[src/rtl/prol16_bus_monitor.sv]
// Passive PROL16 memory-bus monitor: rebuilds read/write transactions and queues them for a consumer.
// Latency: close -> FIFO push 1 edge; push into empty FIFO -> txn_valid_o 1 further edge (registered head).
// Backpressure: txn_ready_i low holds the head stable; a push into a full FIFO is dropped and flagged.
module prol16_bus_monitor #(
  parameter int gDataWidth = 16,
  parameter int gFifoDepth = 4,
  parameter int gCntWidth  = 16
) (
  input  logic                  clk,
  input  logic                  rst,
  input  logic [gDataWidth-1:0] mem_addr_i,
  input  logic [gDataWidth-1:0] mem_rdata_i,
  input  logic [gDataWidth-1:0] mem_wdata_i,
  input  logic                  mem_ce_ni,
  input  logic                  mem_oe_ni,
  input  logic                  mem_we_ni,
  input  logic                  illegal_inst_i,
  input  logic                  cpu_halt_i,
  output logic                  txn_valid_o,
  input  logic                  txn_ready_i,
  output logic                  txn_write_o,
  output logic [gDataWidth-1:0] txn_addr_o,
  output logic [gDataWidth-1:0] txn_data_o,
  output logic [gCntWidth-1:0]  rd_count_o,
  output logic [gCntWidth-1:0]  wr_count_o,
  output logic                  overflow_o,
  output logic                  bus_err_o,
  output logic                  halted_o,
  output logic                  illegal_o
);

  // Pointer width and occupancy width (occupancy must reach gFifoDepth itself).
  localparam int PW = (gFifoDepth > 1) ? $clog2(gFifoDepth) : 1;
  localparam int CW = PW + 1;
  localparam logic [CW-1:0]        DEPTH   = CW'(gFifoDepth);
  localparam logic [gCntWidth-1:0] CNT_MAX = '1;

  typedef struct packed {
    logic                  write;
    logic [gDataWidth-1:0] addr;
    logic [gDataWidth-1:0] data;
  } txn_t;

  // ---------------------------------------------------------------------------
  // Bus cycle classification
  // ---------------------------------------------------------------------------
  logic cyc_rd;
  logic cyc_wr;
  logic cyc_err;
  logic cyc_act;

  // Decode the sampled strobes into READ / WRITE / ERR; everything else is idle.
  always_comb begin
    cyc_rd  = ~mem_ce_ni & ~mem_oe_ni &  mem_we_ni;
    cyc_wr  = ~mem_ce_ni &  mem_oe_ni & ~mem_we_ni;
    cyc_err = ~mem_ce_ni & ~mem_oe_ni & ~mem_we_ni;
    cyc_act = cyc_rd | cyc_wr;
  end

  // ---------------------------------------------------------------------------
  // Capture stage: one open transaction
  // ---------------------------------------------------------------------------
  txn_t open_q;
  txn_t open_d;
  txn_t cur_rec;
  logic open_vld_q;
  logic open_vld_d;
  logic same_txn;
  logic close_txn;
  logic halted_q;
  logic halted_d;

  // Decide whether this cycle extends, closes and/or opens a transaction.
  // A halt closes the open record as it stands and blocks any open in the same cycle.
  always_comb begin
    cur_rec.write = cyc_wr;
    cur_rec.addr  = mem_addr_i;
    cur_rec.data  = cyc_wr ? mem_wdata_i : mem_rdata_i;
    same_txn      = open_vld_q & cyc_act & (open_q.write == cyc_wr) &
                    (open_q.addr == mem_addr_i);
    close_txn     = open_vld_q & (~same_txn | cpu_halt_i);
    // Extending and opening both end with the current cycle in the record.
    open_vld_d    = cyc_act & ~halted_q & ~cpu_halt_i;
    open_d        = open_vld_d ? cur_rec : open_q;
    halted_d      = halted_q | cpu_halt_i;
  end

  // Open-record register.
  always_ff @(posedge clk) begin
    if (rst) begin
      open_vld_q <= 1'b0;
      open_q     <= '0;
    end else begin
      open_vld_q <= open_vld_d;
      open_q     <= open_d;
    end
  end

  // ---------------------------------------------------------------------------
  // Counters and sticky status
  // ---------------------------------------------------------------------------
  logic [gCntWidth-1:0] rd_cnt_q;
  logic [gCntWidth-1:0] rd_cnt_d;
  logic [gCntWidth-1:0] wr_cnt_q;
  logic [gCntWidth-1:0] wr_cnt_d;
  logic                 ovf_q;
  logic                 ovf_d;
  logic                 bus_err_q;
  logic                 bus_err_d;
  logic                 illegal_q;
  logic                 illegal_d;
  logic                 drop;

  // Saturating per-kind counters count every closed transaction, dropped or not.
  always_comb begin
    rd_cnt_d  = rd_cnt_q;
    wr_cnt_d  = wr_cnt_q;
    if (close_txn && !open_q.write && (rd_cnt_q != CNT_MAX)) begin
      rd_cnt_d = rd_cnt_q + 1'b1;
    end
    if (close_txn && open_q.write && (wr_cnt_q != CNT_MAX)) begin
      wr_cnt_d = wr_cnt_q + 1'b1;
    end
    ovf_d     = ovf_q | drop;
    bus_err_d = bus_err_q | cyc_err;
    illegal_d = illegal_q | illegal_inst_i;
  end

  // Counter and sticky-flag registers.
  always_ff @(posedge clk) begin
    if (rst) begin
      rd_cnt_q  <= '0;
      wr_cnt_q  <= '0;
      ovf_q     <= 1'b0;
      bus_err_q <= 1'b0;
      illegal_q <= 1'b0;
      halted_q  <= 1'b0;
    end else begin
      rd_cnt_q  <= rd_cnt_d;
      wr_cnt_q  <= wr_cnt_d;
      ovf_q     <= ovf_d;
      bus_err_q <= bus_err_d;
      illegal_q <= illegal_d;
      halted_q  <= halted_d;
    end
  end

  // ---------------------------------------------------------------------------
  // Transaction FIFO with registered head
  // ---------------------------------------------------------------------------
  txn_t          fifo_mem [gFifoDepth];
  logic [PW-1:0] rd_ptr_q;
  logic [PW-1:0] rd_ptr_d;
  logic [PW-1:0] wr_ptr_q;
  logic [PW-1:0] wr_ptr_d;
  logic [CW-1:0] cnt_q;
  logic [CW-1:0] cnt_d;
  logic [CW-1:0] cnt_old;
  logic          pop;
  logic          push_ok;
  txn_t          head_q;
  txn_t          head_d;
  logic          head_vld_q;
  logic          head_vld_d;

  // Occupancy includes the entry shown at the head. The head only presents
  // entries that were already stored before this edge, so a fresh push into an
  // empty FIFO appears one edge later and the head never reads a slot being written.
  always_comb begin
    pop        = head_vld_q & txn_ready_i;
    push_ok    = close_txn & ((cnt_q != DEPTH) | pop);
    drop       = close_txn & ~push_ok;
    rd_ptr_d   = rd_ptr_q + PW'(pop);
    wr_ptr_d   = wr_ptr_q + PW'(push_ok);
    cnt_old    = cnt_q - CW'(pop);
    cnt_d      = cnt_old + CW'(push_ok);
    head_vld_d = (cnt_old != '0);
    head_d     = head_vld_d ? fifo_mem[rd_ptr_d] : head_q;
  end

  // FIFO storage; contents need no reset because the pointers define validity.
  always_ff @(posedge clk) begin
    if (!rst && push_ok) begin
      fifo_mem[wr_ptr_q] <= open_q;
    end
  end

  // FIFO pointers, occupancy and head register.
  always_ff @(posedge clk) begin
    if (rst) begin
      rd_ptr_q   <= '0;
      wr_ptr_q   <= '0;
      cnt_q      <= '0;
      head_vld_q <= 1'b0;
      head_q     <= '0;
    end else begin
      rd_ptr_q   <= rd_ptr_d;
      wr_ptr_q   <= wr_ptr_d;
      cnt_q      <= cnt_d;
      head_vld_q <= head_vld_d;
      head_q     <= head_d;
    end
  end

  assign txn_valid_o = head_vld_q;
  assign txn_write_o = head_q.write;
  assign txn_addr_o  = head_q.addr;
  assign txn_data_o  = head_q.data;
  assign rd_count_o  = rd_cnt_q;
  assign wr_count_o  = wr_cnt_q;
  assign overflow_o  = ovf_q;
  assign bus_err_o   = bus_err_q;
  assign halted_o    = halted_q;
  assign illegal_o   = illegal_q;

endmodule

[config.mk]
export PLATFORM = ihp-sg13g2
export DESIGN_NAME = prol16_bus_monitor
export DESIGN_NICKNAME = d
export VERILOG_FILES = /design/src/rtl/prol16_bus_monitor.sv
export SDC_FILE = /design/constraint.sdc
export NUM_CORES = 1
export LEC_CHECK = 0
export ABC_AREA = 1
export BUFFER_PORTS_ARGS = -buffer_cell sg13g2_buf_4
export CORE_MARGIN = 24
export CORE_UTILIZATION = 59
export DETAILED_ROUTE_END_ITERATION = 8
export GPL_TIMING_DRIVEN = 1
export HOLD_SLACK_MARGIN = 0.05
export PLACE_DENSITY_LB_ADDON = 0.12
export SYNTH_ARGS = -nofsm -noshare
export SYNTH_HDL_FRONTEND = slang
export SYNTH_SLANG_ARGS = --single-unit
[constraint.sdc]
create_clock -name clk -period 2.2 [get_ports clk]
set_clock_uncertainty 0.1 [all_clocks]
set_input_delay 0 -clock clk [delete_from_list [all_inputs] [get_ports clk]]
set_output_delay 0 -clock clk [all_outputs]
set_load 0.02 [all_outputs]
=== Word level (Yosys, flattened, before mapping) ===
Memories as Yosys holds them, arrays and structs flattened. A register that Yosys moved wholly into a read port is not among the register bits.
Index checks and enable logic that the tools add are counted.

* Bitwise logic cells: 28
* Muxes and demuxes: 3
* Eq/ne operators: 5
* Add/sub/neg operators: 6
* Reductions and logical operators: 8

{| class="wikitable"
|+ Operators by type and width
! kind !! number
|-
| $add A16 B1 Y16 const B || 2
|-
| $ne A16 B16 Y1 const B || 2
|-
| $eq A16 B16 Y1 || 1
|-
| $mux W16 || 1
|-
| $and A1 B1 Y1 || 14
|-
| $not A1 Y1 || 7
|-
| $or A1 B1 Y1 || 7
|-
| $logic_and A1 B1 Y1 || 5
|-
| $add A2 B1 Y2 || 2
|-
| $add A3 B1 Y3 || 1
|-
| $ne A3 B3 Y1 const B || 1
|-
| $reduce_bool A3 Y1 || 1
|-
| $sub A3 B1 Y3 || 1
|-
| $logic_not A1 Y1 || 2
|-
| $mux W1 || 2
|-
| $eq A1 B1 Y1 || 1
|}

* Memories: 1
* Input port bits: 56
* Output and inout port bits: 70
* Register bits: 78
* Memory bits (writable): 132

{| class="wikitable"
|+ Memories
! memory !! words !! bits a word !! rd ports !! clocked after Yosys merged registers in !! write ports !! line !! RTL
|-
| fifo_mem || 4 || 33 || 1 || 1 || 1 || 151 || <nowiki>txn_t fifo_mem [gFifoDepth];</nowiki>
|}

=== Longest topological paths before layout ===
* Depth in word-level cells: 14
* Gate-level depth with buffers: 15

=== Worst setup path before layout ===
Ideal clock, no wire load.

* Kind: flip-flop to flip-flop
* From: register rd_cnt_q[0] (netlist: rd_count_o[0])
* To: register rd_cnt_q[10] (netlist: rd_count_o[10])
* Stages on the path, launching flop included: 12
* Path slack: 0.429 ns
* Library setup time: 0.126 ns
* Data arrival time: 1.544 ns
* Clock period less this slack: 1.771 ns
* Cells stage by stage: dfrbpq_1 nand2_2 nor3_2 nand4_1 nor3_2 nand4_1 nor3_2 nand3_1 buf_4 nand2_2 nand2_1 a21oi_2

* Cells in the longest elaborated chain, start to end: 2
* Elaborated cells on any way between the ends: 3

{| class="wikitable"
|+ RTL lines
! item !! line !! RTL
|-
| start, declared || 102 || <nowiki>logic [gCntWidth-1:0] rd_cnt_q;</nowiki>
|-
| start signal, assigned || 139 || <nowiki>rd_cnt_q <= rd_cnt_d;</nowiki>
|-
| branches (longest 2 deep; another with $add A16 B1 Y16) || - ||
|}

Several ways; the timed one is not identified.
A chain may end at the register's enable or synchronous reset.

=== Worst setup path after layout ===
* From: register wr_cnt_q[0] (netlist: wr_count_o[0])
* To: register wr_cnt_q[5] (netlist: wr_count_o[5])

* Cells in the longest elaborated chain, start to end: 2
* Elaborated cells on any way between the ends: 3

{| class="wikitable"
|+ RTL lines
! item !! line !! RTL
|-
| start, declared || 104 || <nowiki>logic [gCntWidth-1:0] wr_cnt_q;</nowiki>
|-
| start signal, assigned || 140 || <nowiki>wr_cnt_q <= wr_cnt_d;</nowiki>
|-
| branches (longest 2 deep; another with $add A16 B1 Y16) || - ||
|}

Several ways; the timed one is not identified.

==> summary.txt <==
CTS
  • Inserted Clock Buffers: 40
  • H-tree depth: 3
  • Clock root cell: buf_8
  • Clk slew on worst S/H paths: 0.02 ns
  • CTS max path bufs: 3
  • TritonCTS Sinks: ~240
  • CTS tree: built
  • Worst-Skew Late Latency: 0.29 ns

Logic synthesis
  • Seq cells post-synth: between 200 and 250
  • Top post-synthesis cells by count: dfrbpq_1, o21ai_1, nand2_1
  • Most used DFF post-synth: dfrbpq_1
  • XOR/XNOR share of the synthesized area: 0.0221
  • Most frequent cell after synthesis: dfrbpq_1
  • Cells after Synth: 1253
  • Top cell type's share of synthesized area: 0.567
  • Post-synth top area cell: dfrbpq_1
  • Ys Warns: 1
  • Compound-Gate Fraction of Synth Area: 0.167
  • Mapped Avg Cell Area: roughly 17 um2
  • Simple-gate share of the synthesized area: 0.153
  • Largest family of logic cells by synthesized area: compound AO/OA/AOI/OAI gates
  • Synth cell types: 28
  • Post-synthesis sequential area ratio: 0.567
  • Ranking of synthesized cells by area: dfrbpq_1, o21ai_1, nand2_1
  • Synthesized area: 21000 um2
  • Mux cell area share after synthesis: 0.0285

Timing
  • Worst slew margin: 0.864
  • Crit share post-route: 0.918
  • RSZ-0062 raised after global routing: true
  • Pins over their fanout limit: 0
  • Setup-failing EPs final: 0
  • Actual slew at the worst max-slew pin: 0.342 ns
  • Final worst slack: 0.180 ns
  • Worst hold slack: 0.114 ns
  • Hold Fails Final Rpt: 0
  • Min Tclk post-route: 2.02 ns
  • Slew Limit Fails: 0
  • Fmax: between 0.4 and 0.5 GHz

Floorplanning
  • Tapcells: 0
  • I/O pin cnt: 126
  • Die width: 237 um
  • Number of cell rows: around 50
  • Die area: between 50000 and 60000 um2
  • Starting density of the core: 0.601
  • Die H: 237 um
  • CORE AREA: 34900 um2

Drt
  • Detail Route Antenna Nets: 0
  • Initial DRC Count: 545
  • DRT Metal2 WL: roughly 22 mm
  • Routed WL per cell: 23.2 um
  • Post-route DRC: 0
  • Drt total wl: 41.0 mm
  • DRT Pass-1 Iters: 4
  • DR WL Metal4: 1.22 mm
  • Vias/cell: roughly 5.4
  • Vias: between 9000 and 10000
  • Metal3 wire len: roughly 18 mm
  • Top routing layer used: Metal5

Layout
  • Fin area: 27700 um2
  • Area growth, synth to finish: 31.6%
  • Share of layout cells above drive strength 1: 0.147
  • Final design utilization: 0.792
  • N_diodes: 0
  • Nets@finish: 1822

Critical path
  • FF-to-FF path depth: 12
  • Peak per-stage delay on the critical path: 0.24 ns
  • Critical Path Start Type: register
  • Max FO, Critical Path: 8
  • Critical Path Sink Type: register
  • Worst R2R Start: wr_count_o[0]$_SDFFE_PP0P_
  • Reg2reg end: wr_count_o[5]$_SDFFE_PP0P_
  • Arr. time, crit path: 2.09 ns
  • Critical path launch point: wr_count_o[0]$_SDFFE_PP0P_
  • Critical path class: register to register
  • WP data required: 2.27 ns
  • Most frequent CP cell: nor3_2
  • FF-to-FF setup slack: ~0.18 ns
  • CP max stage cell: dfrbpq_1
  • Cell Chain, Critical Path: nand2_2 -> nor3_2 -> nand4_1 -> nor3_2 -> nand4_1 -> nor3_2 -> nand3_1 -> buf_2 -> buf_1 -> nand3_1 -> nand2_2 -> nor2_2

Power and ir drop
  • P_leak: 661 nW
  • Power Total: between 0.01 and 0.015 W
  • P per Cell Area: 438 nW/um2
  • VDD IR max: 0.0109 V

Min path
  • Hold Path Depth: 6
  • WHS Endpoint: open_q[32]$_SDFFE_PP0P_
  • Worst Hold Class: primary input to register
  • HP Start: mem_oe_ni

GRT
  • Initial antenna violation count: 0
  • First-pass GRT wire length: between 60 and 70 mm
  • Vias in the first global route: 9963
  • Tot GR Track Use: 0.0980
  • Largest net degree at the start of global routing: 9
  • Remaining Overflow, GRT: 0

Placed design
  • Worst slack at placement: roughly 0.15 ns
  • Port buffer count: 125
  • Hpwl dp: about 31 mm
  • Cell Area, Placed: between 20000 and 25000 um2
  • RD Place Congestion: approximately 0.53

Status
  • Outcome: completed

Job
  • Max-cap violation count: 0
timing repair:
item / 4_1_cts / 5_1_grt
setup buffers: 0 / 3
hold buffers: 57 / 0
setup endpoints to repair: 0 / 19
resized for setup: 0 / 1
endpoints found under the hold margin: 50 / 0
sequential cells by signal, summed over array words and instances, names as in the netlist:
signal	count
wr_ptr_q	2
fifo_mem	132
txn_data_o	16
cnt_q	3
open_vld_q	1
txn_write_o	1
overflow_o	1
txn_addr_o	16
open_q	33
bus_err_o	1
rd_ptr_q	2
halted_o	1
txn_valid_o	1
rd_count_o	16
wr_count_o	16
illegal_o	1
worst max-delay path by stage:
stage | end | cells after the start
5_1_grt | wr_count_o[4]$_SDFFE_PP0P_ | 12
4_1_cts | wr_count_o[5]$_SDFFE_PP0P_ | 12
6_report | wr_count_o[5]$_SDFFE_PP0P_ | 12
3_5_place_dp | wr_count_o[5]$_SDFFE_PP0P_ | 12
2_1_floorplan | rd_count_o[10]$_SDFFE_PP0P_ | 11
3_3_place_gp | wr_count_o[4]$_SDFFE_PP0P_ | 12
cell families (layout without fill, tap and decap cells):
| group | count (synthesis) | count (layout) |
|---|---|---|
| AOI/OAI and AO/OA | 375 | 375 |
| xor gates and xnor gates | 32 | 32 |
| buffers and inverters | 190 | 461 |
| DFF | 243 | 243 |
| muxes | 33 | 33 |
| other | 1 | 243 |
| and+or+nand+nor | 379 | 379 |
power by group:
group / internal [W] / switching [W]
logic: 0.000777 / 0.000931
clock network: 0.00248 / 0.00129
registers: 0.00650 / 0.000142
total: 0.00976 / 0.00236
cells in the final DEF, fill, tap and decap left out:
cell / instances
dlygate4sd3_1: 57
a21oi_2: 6
nand2b_1: 43
tiehi: 243
mux2_1: 33
nand2_1: 175
buf_1: 103
nor2_2: 30
inv_1: 102
nand3b_1: 1
a21oi_1: 127
xnor2_1: 26
nor3_1: 5
and2_1: 5
a22oi_1: 36
buf_2: 16
o21ai_1: 206
dfrbpq_1: 243
buf_4: 127
buf_8: 19
inv_8: 2
nor2b_1: 19
nand4_1: 9
xor2_1: 6
buf_16: 33
nor2_1: 33
nor3_2: 6
inv_2: 2
nand3_1: 35
nand2_2: 18
metal layers:
layer   vias up  global-route usage
Metal1     5142                   -
Metal2     4252               0.245
Metal3      191               0.156
Metal4        4            0.000628
Metal5        -                   0
layout make-up:
cell class / count / area [um2]
Clock buffer: 42 / 1710
Multi-Input combinational cell: 819 / 7770
Inverter: 106 / 606
Sequential cell: 243 / 11900
Tie cell: 243 / 1760
Timing Repair Buffer: 313 / 3900
Fill cell: 1395 / 7280
worst max-delay path: cells and delay by family (launching register included):
| family | cells | cell delay, ns |
|---|---|---|
| DFF | 1 | 0.24 |
| and+or+nand+nor | 10 | 1.24 |
| buffers and inverters | 2 | 0.31 |
stage by stage:
| stage | cells | TNS, ns |
|---|---|---|
| detailed placement | 1664 | 0 |
| global route | 1766 | -0.0305 |
| floorplan | 1495 | 0 |
| global placement | 1664 | 0 |
| finish | 1766 | 0 |
| CTS | 1763 | 0 |
No activity file was read; power rests on OpenSTA's default activity.
